--- config.mk ---
export PLATFORM = asap7
export DESIGN_NAME = ic_test_sequencer
export DESIGN_NICKNAME = d
export VERILOG_FILES = /design/src/rtl/ic_test_sequencer.sv
export SDC_FILE = /design/constraint.sdc
export NUM_CORES = 1
export LEC_CHECK = 0
export CAP_MARGIN = 20
export CELL_PAD_IN_SITES_DETAIL_PLACEMENT = 0
export CELL_PAD_IN_SITES_GLOBAL_PLACEMENT = 1
export CORE_ASPECT_RATIO = 0.8
export CORE_MARGIN = 0.75
export CORE_UTILIZATION = 45
export CORNER = TC
export CTS_BUF_LIST = BUFx8_ASAP7_75t_R
export DETAILED_ROUTE_END_ITERATION = 10
export DONT_BUFFER_PORTS = 1
export PLACE_DENSITY_LB_ADDON = 0.1
export SYNTH_ARGS = -nofsm -noshare
export SYNTH_HDL_FRONTEND = slang
export SYNTH_SLANG_ARGS = --single-unit
--- constraint.sdc ---
# times in ps, capacitances in fF
create_clock -name clk -period 280 [get_ports clk]
set_clock_uncertainty 20 [all_clocks]
set_input_delay 14 -clock clk [delete_from_list [all_inputs] [get_ports clk]]
set_output_delay 14 -clock clk [all_outputs]
set_load 2 [all_outputs]
--- src/rtl/ic_test_sequencer.sv ---
// Logic IC tester sequencer: walks {a,b} through all four vectors, samples the
// four gate outputs after a settle delay and accumulates per-gate mismatches.
module ic_test_sequencer #(
  parameter int SETTLE_CYCLES = 4,
  parameter int CNT_W         = 8
) (
  input  logic       clk,
  input  logic       rst,
  input  logic       start,
  input  logic       abort,
  input  logic [2:0] ic_sel,
  input  logic [3:0] dut_y,
  output logic       a,
  output logic       b,
  output logic       busy,
  output logic       done,
  output logic       pass,
  output logic       fail,
  output logic       invalid,
  output logic [3:0] gate_fail,
  output logic [1:0] vec_idx
);

  localparam int NUM_GATES = 4;
  localparam logic [CNT_W-1:0] SETTLE_LD = CNT_W'(SETTLE_CYCLES);
  localparam logic [2:0] SEL_INVALID = 3'b111;

  typedef enum logic [1:0] {IDLE, SETTLE, SAMPLE, DONE} state_t;

  state_t                 state, state_d;
  logic [2:0]             sel_q, sel_d;
  logic [CNT_W-1:0]       cnt, cnt_d;
  logic [1:0]             vec_d;
  logic                   busy_d, done_d, pass_d, fail_d, inv_d;
  logic [NUM_GATES-1:0]   gf_d, mis, gf_smp;
  logic                   exp_y;

  // Gate inputs are the vector index itself, so they are registered by construction.
  assign {a, b} = vec_idx;

  always_comb begin
    exp_y = 1'b0;
    case (sel_q)
      3'd0:    exp_y = ~(a & b);
      3'd1:    exp_y = ~(a | b);
      3'd2:    exp_y = ~a;
      3'd3:    exp_y = a & b;
      3'd4:    exp_y = a | b;
      3'd5:    exp_y = a ^ b;
      3'd6:    exp_y = ~(a ^ b);
      default: exp_y = 1'b0;
    endcase
  end

  for (genvar g = 0; g < NUM_GATES; g++) begin : g_gate
    assign mis[g] = (dut_y[g] != exp_y);
  end
  assign gf_smp = gate_fail | mis;

  always_comb begin
    state_d = state;
    sel_d   = sel_q;
    cnt_d   = cnt;
    vec_d   = vec_idx;
    busy_d  = busy;
    done_d  = 1'b0;
    pass_d  = pass;
    fail_d  = fail;
    inv_d   = invalid;
    gf_d    = gate_fail;
    if (state != IDLE && abort) begin
      state_d = IDLE;
      cnt_d   = '0;
      vec_d   = 2'd0;
      busy_d  = 1'b0;
      pass_d  = 1'b0;
      fail_d  = 1'b0;
      inv_d   = 1'b0;
      gf_d    = '0;
    end else begin
      case (state)
        IDLE: if (start) begin
          sel_d  = ic_sel;
          vec_d  = 2'd0;
          busy_d = 1'b1;
          pass_d = 1'b0;
          if (ic_sel == SEL_INVALID) begin
            inv_d   = 1'b1;
            fail_d  = 1'b1;
            gf_d    = '1;
            cnt_d   = '0;
            done_d  = 1'b1;
            state_d = DONE;
          end else begin
            inv_d   = 1'b0;
            fail_d  = 1'b0;
            gf_d    = '0;
            cnt_d   = SETTLE_LD;
            state_d = SETTLE;
          end
        end
        SETTLE: begin
          cnt_d = cnt - CNT_W'(1);
          if (cnt == CNT_W'(1)) state_d = SAMPLE;
        end
        SAMPLE: begin
          gf_d = gf_smp;
          if (vec_idx != 2'd3) begin
            vec_d   = vec_idx + 2'd1;
            cnt_d   = SETTLE_LD;
            state_d = SETTLE;
          end else begin
            // Verdict uses the post-sample mismatch vector so it is valid with done.
            pass_d  = (gf_smp == '0) && !invalid;
            fail_d  = !((gf_smp == '0) && !invalid);
            done_d  = 1'b1;
            state_d = DONE;
          end
        end
        DONE: begin
          busy_d  = 1'b0;
          state_d = IDLE;
        end
        default: state_d = IDLE;
      endcase
    end
  end

  always_ff @(posedge clk) begin
    if (rst) begin
      state     <= IDLE;
      sel_q     <= 3'd0;
      cnt       <= '0;
      vec_idx   <= 2'd0;
      busy      <= 1'b0;
      done      <= 1'b0;
      pass      <= 1'b0;
      fail      <= 1'b0;
      invalid   <= 1'b0;
      gate_fail <= '0;
    end else begin
      state     <= state_d;
      sel_q     <= sel_d;
      cnt       <= cnt_d;
      vec_idx   <= vec_d;
      busy      <= busy_d;
      done      <= done_d;
      pass      <= pass_d;
      fail      <= fail_d;
      invalid   <= inv_d;
      gate_fail <= gf_d;
    end
  end

endmodule
# == After elaboration in Yosys (flattened, before gate mapping) ==
# Index checks and enable logic that the tools add are counted.
# op_classes
shifts,0
n_mux,28
div,0
mul,0
n_lt_le_gt_ge,0
bitwise_logic,9
addsub,2
eq_ne,20
n_reduce_logical,20
# ops
cell,n
8-bit case mux with 3 select lines,1
8-bit two-way mux,2
"3-bit equality test, second input constant",4
2-bit two-way mux,6
3-bit AND reduction,4
"2-bit inequality test, second input constant",5
"8-bit by 1-bit equality test with 1-bit output, second input constant",1
1-bit two-way mux,8
4-bit two-way mux,2
1-bit case mux with 2 select lines,4
2-bit case mux with 4 select lines,1
4-bit case mux with 2 select lines,1
2-bit AND reduction,4
"8-bit by 1-bit subtractor with 8-bit output, second input constant",1
1-bit case mux with 7 select lines,1
"3-bit by 2-bit equality test with 1-bit output, second input constant",2
2-bit nonzero test,3
1-bit inverter,5
"2-bit equality test, second input constant",2
4-bit zero test,1
1-bit inequality test,4
4-bit bitwise OR,1
2-bit case mux with 2 select lines,1
"3-bit by 1-bit equality test with 1-bit output, second input constant",1
other kinds (12),14
# word_totals
mem_bits_rw,0
elab_cells,89
inputBits,11
output_inout_bits,13
mem_count,0
latchBits,0
ff_bits,24
rom_bits,0

# == Longest topological paths before layout ==
# Gate-level depths: netlist of the first run.
# logic_depth
depth_word,10
mapped_depth,6

# == Worst setup path after synthesis of the first run ==
# Ideal clock, no wire load.
# synth_path
path_type,register to register
from,reg vec_idx[1]
to,reg fail
path_slack_ps,6.4
t_arrival_ps,232.8
n_path_buf,0
stages_incl_launch_ff,7
synth_period_minus_slack_ps,273.6
cell_sequence,DFFHQNx1 -> OR2x2 -> OR3x1 -> AO21x1 -> OA211x2 -> OA21x2 -> AOI21x1
# synth_via
elab_chain_len,10
elab_cells_between_ends,21
# synth_rtl
element,line,source
start: declaration,21,output logic [1:0] vec_idx
start signal: assignment,145,vec_idx <= vec_d;
1-bit bitwise XOR (tied with other cells),"49, 50",
"1-bit inverter, on equally long branches","50, 44, 45",
1-bit case mux with 7 select lines,43,case (sel_q)
1-bit inequality test,56,assign mis[g] = (dut_y[g] != exp_y);
4-bit bitwise OR,58,assign gf_smp = gate_fail | mis;
4-bit zero test,115,fail_d = !((gf_smp == '0) && !invalid);
1-bit logical AND,115,
1-bit zero test,115,
1-bit two-way mux,108,if (vec_idx != 2'd3) begin
1-bit case mux with 2 select lines,81,case (state)
end signal: assignment,149,fail <= fail_d;
end: declaration,18,"output logic fail,"
# Several ways; a longest one is shown, not always the timed one. The select of a mux whose other input is x is not followed.
# A chain may end at the register's enable or synchronous reset.

# == Worst setup path after layout of the first run ==
# layout_path
from,reg vec_idx[1]
to,reg pass
# layout_via
elab_chain_len,9
elab_cells_between_ends,20
# layout_rtl
element,line,source
1-bit bitwise XOR (tied with other cells),"49, 50",
"1-bit inverter, on equally long branches","50, 44, 45",
1-bit case mux with 7 select lines,43,
1-bit inequality test,56,
4-bit bitwise OR,58,
4-bit zero test,114,pass_d = (gf_smp == '0) && !invalid;
1-bit logical AND,114,
1-bit two-way mux,108,
1-bit case mux with 2 select lines,81,
end signal: assignment,148,pass <= pass_d;
end: declaration,17,"output logic pass,"
# Several ways; a longest one is shown, not always the timed one. The select of a mux whose other input is x is not followed.

==> summary.md, run 1 <==
| Metric | Value |
|---|---|
| IO Pins | `24` |
| Core area | `44.9 µm²` |
| Layout area overhead | `22.1%` |
| Input/output buffers | `0` |
| First-pass DRT Iterations | `3` |
| Max VDD drop | `4250 µV` |
| DR iter-0 viols | `20` |
| Largest net degree at the start of global routing | `15` |
| Layout Nets | `218` |
| Wl on M2 | `184 µm` |
| Max transition margin | `0.778` |
| Required @ worst endpoint | `303 ps` |
| Hold WS | `0.893 ps` |
| Skew-Pair Late Insertion Delay | `46 ps` |
| Final min period | `275 ps` |
| Crit-path max FO | `6` |
| Dominant cell by count in the synthesized netlist | `DFFHQNx1` |
| GRT overflow | `0` |
| Die ar. | `68.6 µm²` |
| Die Wd | `9.08 µm` |
| Dpl hpwl | `between 300 and 400 µm` |
| # rows | `22` |
| Critical Setup Path Class | `reg -> reg` |
| Total leakage power | `22.6 nW` |
| Ys flop type | `DFFHQNx1` |
| Share of layout cells above drive strength 1 | `0.437` |
| Arr. time, crit path | `298 ps` |
| Gr usage total | `0.0775` |
| PwrDens | `around 13000 nW/µm²` |
| Final WL | `about 400 µm` |
| Outcome | `finished clean` |
| ANT cells | `0` |
| Synth Register Bits | `24` |
| Post-Syn Area | `20.7 µm²` |
| Area leader, netlist | `DFFHQNx1` |
| First-pass GRT wire length | `between 600 and 700 µm` |
| # DRC | `0` |
| Top post-synthesis cells by count | `DFFHQNx1 (24), INVx1 (19), OA21x2 (18)` |
| Max clock buf depth | `2` |
| Starting Density | `0.460` |
| Post-synthesis sequential area ratio | `0.339` |
| Cts bufs inserted | `3` |
| Post-Route Utilization | `0.562` |
| TritonCTS clock tree | `built` |
| Ranking of synthesized cells by area | `DFFHQNx1 (34%), OA21x2 (8.9%), AND3x1 (6.3%)` |
| Routed M3 length | `around 180 µm` |
| Fillers | `247` |
| CP endpoint kind | `flop` |
| Routability cong. | `approximately 0.52` |
| Unrepaired setup endpoints after global routing | `yes` |
| M4 Routed Length | `26 µm` |
| Post-synth cell types | `24` |
| Fmax | `3.64 GHz` |
| Post-route clock period utilization | `0.982` |
| Clock Pin Slew Worst Setup and Hold Paths | `18 ps` |
| H-tree levels | `1` |
| Vias in the first global route | `roughly 1500` |
| Synthesized Nets | `180` |
| Clk root buf | `BUFx8` |
| Post-CTS sizing | `0` |
| Max-slew violation count | `0` |
| Cells after Synth | `169` |
| Post-synth ARST share | `0` |
| Num Clock Sinks | `24` |
| Min-Delay Path Class | `in -> reg` |
| Post-DRT Antenna Nets | `0` |
| Maxcap violations | `0` |
| Per-cell routed wire length | `about 1.6 µm` |
| Final hold viol count | `0` |
| Count of final setup violators | `0` |
| Chip Height | `around 7.6 µm` |
| Yosys warnings | `1` |
| Critical path startpoint category | `flop` |
| Post-synth top area share | `0.339` |
| Synthesized area per cell | `between 0.1 and 0.15 µm²` |
| Total power | `approximately 0.32 mW` |
| Sum Neg Setup Slack | `0 ps` |
| Via count | `around 1600` |
| Vias/cell | `about 6.4` |
| Worst Max-Slew Pin Slew | `around 70 ps` |
flip-flops by register name (all words and copies together), names as in the netlist:
register   flops
busy           1
sel_q          3
fail           1
pass           1
gate_fail      4
cnt            8
state          2
vec_idx        2
done           1
invalid        1
critical path, cell delays in order (launching register included):
cell      delay [ps]
DFFHQNx1          70
OR2x2             34
OR3x1             34
AO21x1            24
OA211x2           41
OA21x2            26
AO21x2            24
cell families after synthesis:
| family | synth area share |
|---|---|
| and+or+nand+nor | 0.256 |
| AOI/OAI and AO/OA | 0.294 |
| DFF | 0.339 |
| xor gates and xnor gates | 0.0409 |
| buffers and inverters | 0.0705 |
metrics by stage:
stage	instances	setup slack, ps	area, µm²
final	250	5.12	25.3
after global routing	250	-1.84	25.3
after CTS	249	3.51	25.2
after detailed placement	220	1.44	22.7
after global placement	220	5.23	22.7
after floorplan	169	6.38	20.7
cell type report:
type	count	area, µm²	area share
Multi-Input combinational cell	117	12.2	0.484
Tap cell	44	1.28	0.0508
Clock inverter	1	0.0729	0.00289
Inverter	21	0.948	0.0375
Timing Repair Buffer	40	3.21	0.127
Sequential cell	24	7.00	0.277
Clock buffer	3	0.525	0.0208
report_power, final:
part	internal, mW	leakage, nW	total, mW	switching [mW]
clock network	0.0381	0.793	0.0724	0.0342
logic	0.0620	16.5	0.120	0.0577
registers	0.121	5.36	0.132	0.0113
routing by layer:
layer	global-route usage	up-vias	part of all wire
M1	-	662	-
M2	0.194	868	0.46
M3	0.143	65	0.45
M4	0.0247	16	0.065
M5	0.0171	0	0.020
M6	0	0	0
M7	0	-	0
path summary, 6_finish.rpt:
kind / from / end / slack [ps] / cells past startpoint
max: vec_idx[1] / pass / 5 / 6
min reg2reg: gate_fail[1] / gate_fail[1] / 48 / 1
max reg2reg: vec_idx[1] / pass / 5 / 6
min: abort / fail / 0.9 / 5
cells in the final DEF (no fill, tap or decap), types with 5 or more instances in the layout:
cell / Yosys / routed
AND4x1: 8 / 8
NAND2x1: 7 / 7
AO21x1: 11 / 11
BUFx3: 0 / 15
INVx1: 19 / 19
DFFHQNx1: 24 / 24
BUFx2: 7 / 24
AND2x2: 11 / 11
OA211x2: 7 / 7
OA21x2: 18 / 18
AOI21x1: 5 / 5
AND3x1: 15 / 15
NOR2x1: 10 / 10
timing repair:
item,4_1_cts,5_1_grt
pin swaps,0,4
hold buffers,24,0
endpoints found under the hold margin,20,0
setup endpoints to repair,1,2
setup buffers,1,1
Note: power is estimated with default switching activity, not from simulation.
==> run 2: changes to the inputs <==
CTS_CLUSTER_SIZE = 30   (was not set)
HOLD_SLACK_MARGIN = 12.0   (was not set)
==> run 2 against run 1 <==
  * Sequential share of layout area down 0.32 points
  * Via count up 0.62%
  * Cell area up 1.2%
  * First-iteration DRC count up 45%
  * Critical path type unchanged
  * Critical endpoint unchanged
==> summary.md, run 2 (synthesized netlist as in run 1, its figures left out) <==
| Metric | Value |
|---|---|
| Switching Share | `0.319 (+0.000388)` |
| Critical path startpoint category | `flop` |
| DR iter-0 viols | `29 (+45%)` |
| Clock Pin Slew Worst Setup and Hold Paths | `18 ps (about the same)` |
| Vias in the first global route | `1524 (-0.72%)` |
| GRT overflow | `0 (unchanged)` |
| Global routing usage on M4 | `0.0247 (unchanged)` |
| H-tree levels | `1 (unchanged)` |
| Cts bufs inserted | `3 (unchanged)` |
| Seq pwr share | `0.406 (about the same)` |
| Max VDD drop | `4280 µV (+0.73%)` |
| Fmax | `3.64 GHz (about the same)` |
| Top flop regs | `cnt (8), gate_fail (4), sel_q (3)` |
| PwrDens | `12700 nW/µm² (-0.70%)` |
| IO Pins | `24 (unchanged)` |
| Max transition margin | `0.783 (+0.00548)` |
| # DRC | `0 (unchanged)` |
| Chip Height | `7.56 µm (unchanged)` |
| Top reg by flops | `cnt` |
| Skew-Pair Late Insertion Delay | `46 ps (about the same)` |
| Routability cong. | `0.521 (unchanged)` |
| Sum Neg Setup Slack | `0 ps (unchanged)` |
| Via count | `1621 (+0.62%)` |
| Vias/cell | `6.38 (-0.96%)` |
| Max reg flops | `8 (unchanged)` |
| Gr usage total | `0.0775 (unchanged)` |
| Final hold viol count | `0 (unchanged)` |
| GRT Max-Usage Layer | `M2` |
| Total power | `0.326 mW (+0.45%)` |
| Crit path launch | `vec_idx[1]` |
| Post-CTS sizing | `0 (unchanged)` |
| Clock Power Share | `0.223 (about the same)` |
| Arr. time, crit path | `298 ps (about the same)` |
| Critical hold path startpoint | `ic_sel[0]` |
| Layout area overhead | `23.6%` |
| Setup slack after layout | `5.17 ps (+0.0498 ps)` |
| # rows | `22 (unchanged)` |
| Starting Density | `0.460 (unchanged)` |
| Layout Nets | `222 (+1.8%)` |
| Worst R2R Setup Slack | `5 ps (about the same)` |
| Die ar. | `68.6 µm² (unchanged)` |
| Maxcap violations | `0 (unchanged)` |
| Max clock buf depth | `2 (unchanged)` |
| Most common cell after layout, fill and taps aside | `BUFx2` |
| Critical Setup Path Class | `reg -> reg` |
| Largest net degree at the start of global routing | `15 (unchanged)` |
| Min-Delay Path Class | `in -> reg` |
| Max-slew violation count | `0 (unchanged)` |
| Total leakage power | `23.0 nW (+1.5%)` |
| Share of layout cells above drive strength 1 | `0.448 (+0.0107)` |
| Die Wd | `9.08 µm (unchanged)` |
| Placed insts | `220 (unchanged)` |
| Required @ worst endpoint | `303 ps (about the same)` |
| Placed cell areas | `22.7 µm² (unchanged)` |
| Dpl hpwl | `301 µm (unchanged)` |
| First-pass GRT wire length | `682 µm (-0.15%)` |
| Place WS | `1.44 ps (unchanged)` |
| Input/output buffers | `0 (unchanged)` |
| Routing usage on M2 | `0.193 (-0.00113)` |
| ANT cells | `0 (unchanged)` |
| Post-route clock period utilization | `0.982 (about the same)` |
| Post-DRT Antenna Nets | `0 (unchanged)` |
| Worst Max-Slew Pin Slew | `69.3 ps (-1.75 ps)` |
| Num Clock Sinks | `24 (unchanged)` |
| Hold WS | `14.4 ps (+13.5 ps)` |
| First-pass DRT Iterations | `4 (+1)` |
| Unrepaired setup endpoints after global routing | `yes` |
| Post-Route Utilization | `0.569 (+0.00649)` |
| Commonest non-fill, non-tap cells in the layout | `BUFx2 (28), DFFHQNx1 (24), INVx1 (19)` |
| Core area | `44.9 µm² (unchanged)` |
| Non-Filler Instances | `254 (+1.6%)` |
| Net Switching | `0.104 mW (+0.57%)` |
| Crit-path max FO | `6 (unchanged)` |
| Per-cell routed wire length | `1.58 µm (-0.83%)` |
| TritonCTS clock tree | `built` |
| Final min period | `275 ps (-0.0498 ps)` |
| Final WL | `402 µm (+0.75%)` |
| Count of final setup violators | `0 (unchanged)` |
| Clk root buf | `BUFx8` |
| Internal power | `0.222 mW (+0.39%)` |
| M3 GRT Util | `0.144 (+0.00140)` |
| Outcome | `finished clean` |
| Post-route cell area | `25.5 µm² (+1.2%)` |
| CP endpoint kind | `flop` |
| Comb pwr share | `0.372 (+0.003)` |
| Worst r2r src | `vec_idx[1]` |
-- run 2: cell types whose count changed in the layout (fill, tap and decap cells not counted), sizes merged --
| cell | previous run | this run |
|---|---|---|
| BUF | 43 | 47 |
-- run 2: worst max-delay path: stages, from the launching register on --
cell and delay [ps]:
DFFHQNx1 69, OR2x2 34, OR3x1 34, AO21x1 24, OA211x2 41, OA21x2 26, AO21x2 24
-- run 2: power groups by stage --
stage	combinational, mW	sequential [mW]	clock, mW
after floorplan	0.0939	0.135	0
after global placement	0.109	0.136	0
after CTS	0.120	0.132	0.0725
final	0.121	0.132	0.0724
after global routing	0.126	0.133	0.0758
after detailed placement	0.110	0.136	0
-- run 2: area by class of cell --
| type | instances | area, µm² |
|---|---|---|
| fillers | 242 | 19.4 |
| inverters | 21 | 0.948 |
| flip-flops and latches | 24 | 7.00 |
| well taps | 44 | 1.28 |
| clock inverters | 1 | 0.0729 |
| repair buffers | 44 | 3.50 |
| clock buffers | 3 | 0.525 |
| multi-input cells | 117 | 12.2 |
-- run 2: final timing paths --
path | cells after the start | endpoint
hold reg to reg | 1 | gate_fail[1]
setup reg to reg | 6 | pass
hold / removal | 4 | sel_q[0]
setup / recovery | 6 | pass
-- run 2: metal layers --
layer  share of wire  routed length (µm)
M7                 0                   0
M6                 0                   0
M5             0.020                   8
M4             0.065                  26
M3              0.46                 183
M2              0.46                 184
-- run 2: repair_timing --
| action | CTS | global route |
|---|---|---|
| hold buffers | 28 | 0 |
| setup endpoints to repair | 1 | 2 |
| hold endpoints to repair | 24 | 0 |
| pin swaps | 0 | 4 |
| setup buffers | 1 | 1 |
==> run 3: changes to the inputs <==
ABC_AREA = 1   (was not set)
GPL_ROUTABILITY_DRIVEN = 0   (was not set)
==> run 3 against run 2 <==
  * Worst hold slack got worse by 1.8 ps
  * Largest cell class unchanged
  * Critical path type unchanged
  * Sequential share of layout area is 1.3 points lower
  * Critical path depth grew 4
  * Cell area is 5.5% higher
  * Die area is 3.5% higher
  * Global-route usage shrank 0.81 points
  * Core utilization grew 1.9 points
  * Routed wire length shrank 8.2%
  * Cell count increased by 7.5%
  * Clock power increased by 11%
  * The run now ends with negative setup slack unresolved
  * Via count is 6.5% lower
  * Power rose by 23%
==> summary.md, run 3 <==
| Metric | Value |
|---|---|
| Ys flop type | `DFFHQNx1` |
| Max transition margin | `0.805 (+0.0216)` |
| Placed insts | `243 (+10%)` |
| # rows | `22 (unchanged)` |
| TritonCTS clock tree | `built` |
| Unrepaired setup endpoints after global routing | `yes` |
| Per-cell routed wire length | `1.35 µm (-15%)` |
| Arr. time, crit path | `320 ps (+22 ps)` |
| Post-DRT Antenna Nets | `0 (unchanged)` |
| Dominant cell by count in the synthesized netlist | `INVx1` |
| Critical path cell sequence | `XNOR2x1 > OAI21x1 > NOR2x2 > NOR2x2 > XOR2x1 > NOR2x1 > NAND2x1 > INVx1 > NAND2x1 > AOI21x1` |
| H-tree levels | `1 (unchanged)` |
| Count of final setup violators | `7 (+7)` |
| Top reg by flops | `cnt` |
| Gr usage total | `0.0694 (-0.00814)` |
| Fillers | `277 (+14%)` |
| Via count | `1515 (-6.5%)` |
| Maxcap violations | `0 (unchanged)` |
| Die ar. | `71.1 µm² (+3.5%)` |
| Input/output buffers | `0 (unchanged)` |
| Vias/cell | `5.55 (-13%)` |
| Clock Pin Slew Worst Setup and Hold Paths | `18 ps (about the same)` |
| Most common cell after layout, fill and taps aside | `INVx1` |
| Required @ worst endpoint | `301 ps (-2 ps)` |
| First-pass GRT wire length | `633 µm (-7.2%)` |
| # DRC | `0 (unchanged)` |
| Synthesized area per cell | `0.121 µm² (-0.97%)` |
| Cts bufs inserted | `3 (unchanged)` |
| Layout Nets | `241 (+8.6%)` |
| Yosys warnings | `1 (unchanged)` |
| Dpl hpwl | `296 µm (-1.7%)` |
| Ranking of synthesized cells by area | `DFFHQNx1 (32%), OA21x2 (6.6%), INVx1 (6.5%)` |
| Post-synth top area share | `0.325 (-0.0140)` |
| Post-synth ARST share | `0 (unchanged)` |
| Die Wd | `9.24 µm (+1.8%)` |
| Post-route clock period utilization | `1.07 (+0.0876)` |
| Worst R2R Setup Slack | `-19 ps (-25 ps)` |
| Fmax | `3.34 GHz (-8.2%)` |
| Outcome | `complete, but fails checks` |
| Num Clock Sinks | `24 (unchanged)` |
| Core area | `45.9 µm² (+2.1%)` |
| CP endpoint kind | `flop` |
| Commonest non-fill, non-tap cells in the layout | `INVx1 (32), BUFx2 (26), BUFx3 (26)` |
| Top flop regs | `cnt (8), gate_fail (4), sel_q (3)` |
| Total power | `0.401 mW (+23%)` |
| IO Pins | `24 (unchanged)` |
| Crit-path max FO | `5 (-1)` |
| Vias in the first global route | `1467 (-3.7%)` |
| Cells after Synth | `178 (+5.3%)` |
| Worst Max-Slew Pin Slew | `62.4 ps (-6.90 ps)` |
| Non-Filler Instances | `273 (+7.5%)` |
| DR iter-0 viols | `41 (+41%)` |
| Final hold viol count | `0 (unchanged)` |
| Skew-Pair Late Insertion Delay | `46 ps (about the same)` |
| Chip Height | `7.69 µm (+1.7%)` |
| Max reg flops | `8 (unchanged)` |
| GRT overflow | `0 (unchanged)` |
| Layout area overhead | `24.9%` |
| Post-synthesis sequential area ratio | `0.325 (-0.0140)` |
| Area leader, netlist | `DFFHQNx1` |
| PwrDens | `14900 nW/µm² (+17%)` |
| Critical path startpoint category | `flop` |
| First-pass DRT Iterations | `4 (unchanged)` |
| Share of layout cells above drive strength 1 | `0.441 (-0.00657)` |
| Critical hold path startpoint | `start` |
| Clk root buf | `BUFx8` |
| Max-slew violation count | `0 (unchanged)` |
| Largest net degree at the start of global routing | `14 (-1)` |
| Crit-path max cell delay | `79 ps (+9 ps)` |
| ANT cells | `0 (unchanged)` |
| Final min period | `299 ps (+24.5 ps)` |
| Post-synth cell types | `30 (+25%)` |
| Max clock buf depth | `2 (unchanged)` |
| Min-Delay Path Class | `in -> reg` |
| Starting Density | `0.470 (+0.00974)` |
| Total leakage power | `24.6 nW (+6.9%)` |
| Top post-synthesis cells by count | `INVx1 (32), DFFHQNx1 (24), NOR2x1 (16)` |
| Failing checks | `negative setup slack` |
| Post-Route Utilization | `0.587 (+0.0186)` |
| Synthesized Nets | `189 (+5.0%)` |
| Max VDD drop | `5480 µV (+28%)` |
| Worst r2r src | `vec_idx[0]` |
| Register-to-Register Path Depth | `10 (+4)` |
| Critical-path top delay cell | `DFFHQNx2` |
| Setup slack after layout | `-19.4 ps (-24.5 ps)` |
| Synth Register Bits | `24 (unchanged)` |
| Postcts setup bufs | `0 (-1)` |
| Crit path launch | `vec_idx[0]` |
| Post-Syn Area | `21.6 µm² (+4.3%)` |
| Final WL | `369 µm (-8.2%)` |
| Worst Hold Depth | `4 (unchanged)` |
| Critical Setup Path Class | `reg -> reg` |
run 3: cell types whose count changed in the layout (fill, tap and decap cells not counted), sizes merged, moves of 4 or more:
| cell | before | now |
|---|---|---|
| AND3 | 15 | 7 |
| AND4 | 8 | 1 |
| AO21 | 15 | 9 |
| AOI21 | 5 | 10 |
| BUF | 47 | 56 |
| INV | 22 | 39 |
| NAND2 | 7 | 17 |
| NOR2 | 10 | 21 |
| OA21 | 18 | 14 |
| OAI21 | 2 | 7 |
run 3: cell families after synthesis:
group / after synthesis / share of synthesized area
XOR/XNOR: 4 / 0.0318
AO/OA/AOI/OAI: 49 / 0.247
buffers and inverters: 44 / 0.128
AND/OR/NAND/NOR: 57 / 0.268
flip-flops: 24 / 0.325
run 3: worst paths after layout:
path,end
worst max-delay path,pass
worst max register to register,pass
worst min register to register,cnt[2]
worst min-delay path,state[0]
run 3: timing repair:
action	in CTS	in global routing
endpoints found under the hold margin	20	0
hold buffers	26	0
endpoints found under the setup margin	7	11
gates resized for setup	1	0
pin swaps	9	5
run 3: per-stage QoR:
step	hold WS, ps	area [µm²]	TNS, ps	worst slack, ps
2_1_floorplan	4.84	21.5	-75.4	-19.3
3_3_place_gp	5.10	24.3	-72.7	-18.7
3_5_place_dp	5.16	24.3	-93.3	-22.3
4_1_cts	12.5	26.9	-57.2	-17.5
5_1_grt	15.8	26.9	-156	-30.5
6_report	12.6	26.9	-62.4	-19.4
run 3: routing by layer:
layer / track usage / routed length (µm) / vias up
M7: 0 / 0 / -
M6: 0 / 0 / 0
M5: 0.00872 / 5 / 0
M4: 0.0291 / 31 / 11
M3: 0.125 / 159 / 64
M2: 0.172 / 172 / 780
M1: - / - / 660
run 3: area by class of cell:
type,count,area [µm²],share of cell area
Multi-Input combinational cell,110,11.8,0.438
Clock buffer,4,0.700,0.0260
Inverter,39,1.95,0.0725
Tap cell,44,1.28,0.0476
Timing Repair Buffer,52,4.17,0.155
Sequential cell,24,7.03,0.261
run 3: report_power, final:
group / internal [mW] / switching [mW]
combinational: 0.0898 / 0.0905
clock: 0.0485 / 0.0322
sequential: 0.126 / 0.0138
run 3: critical path, delay by kind of cell, from the launching register on:
family                    cells  cell delay [ps]
AOI/OAI and AO/OA             2               30
and+or+nand+nor               5               91
DFF                           1               79
buffers and inverters         1               12
xor gates and xnor gates      2               60
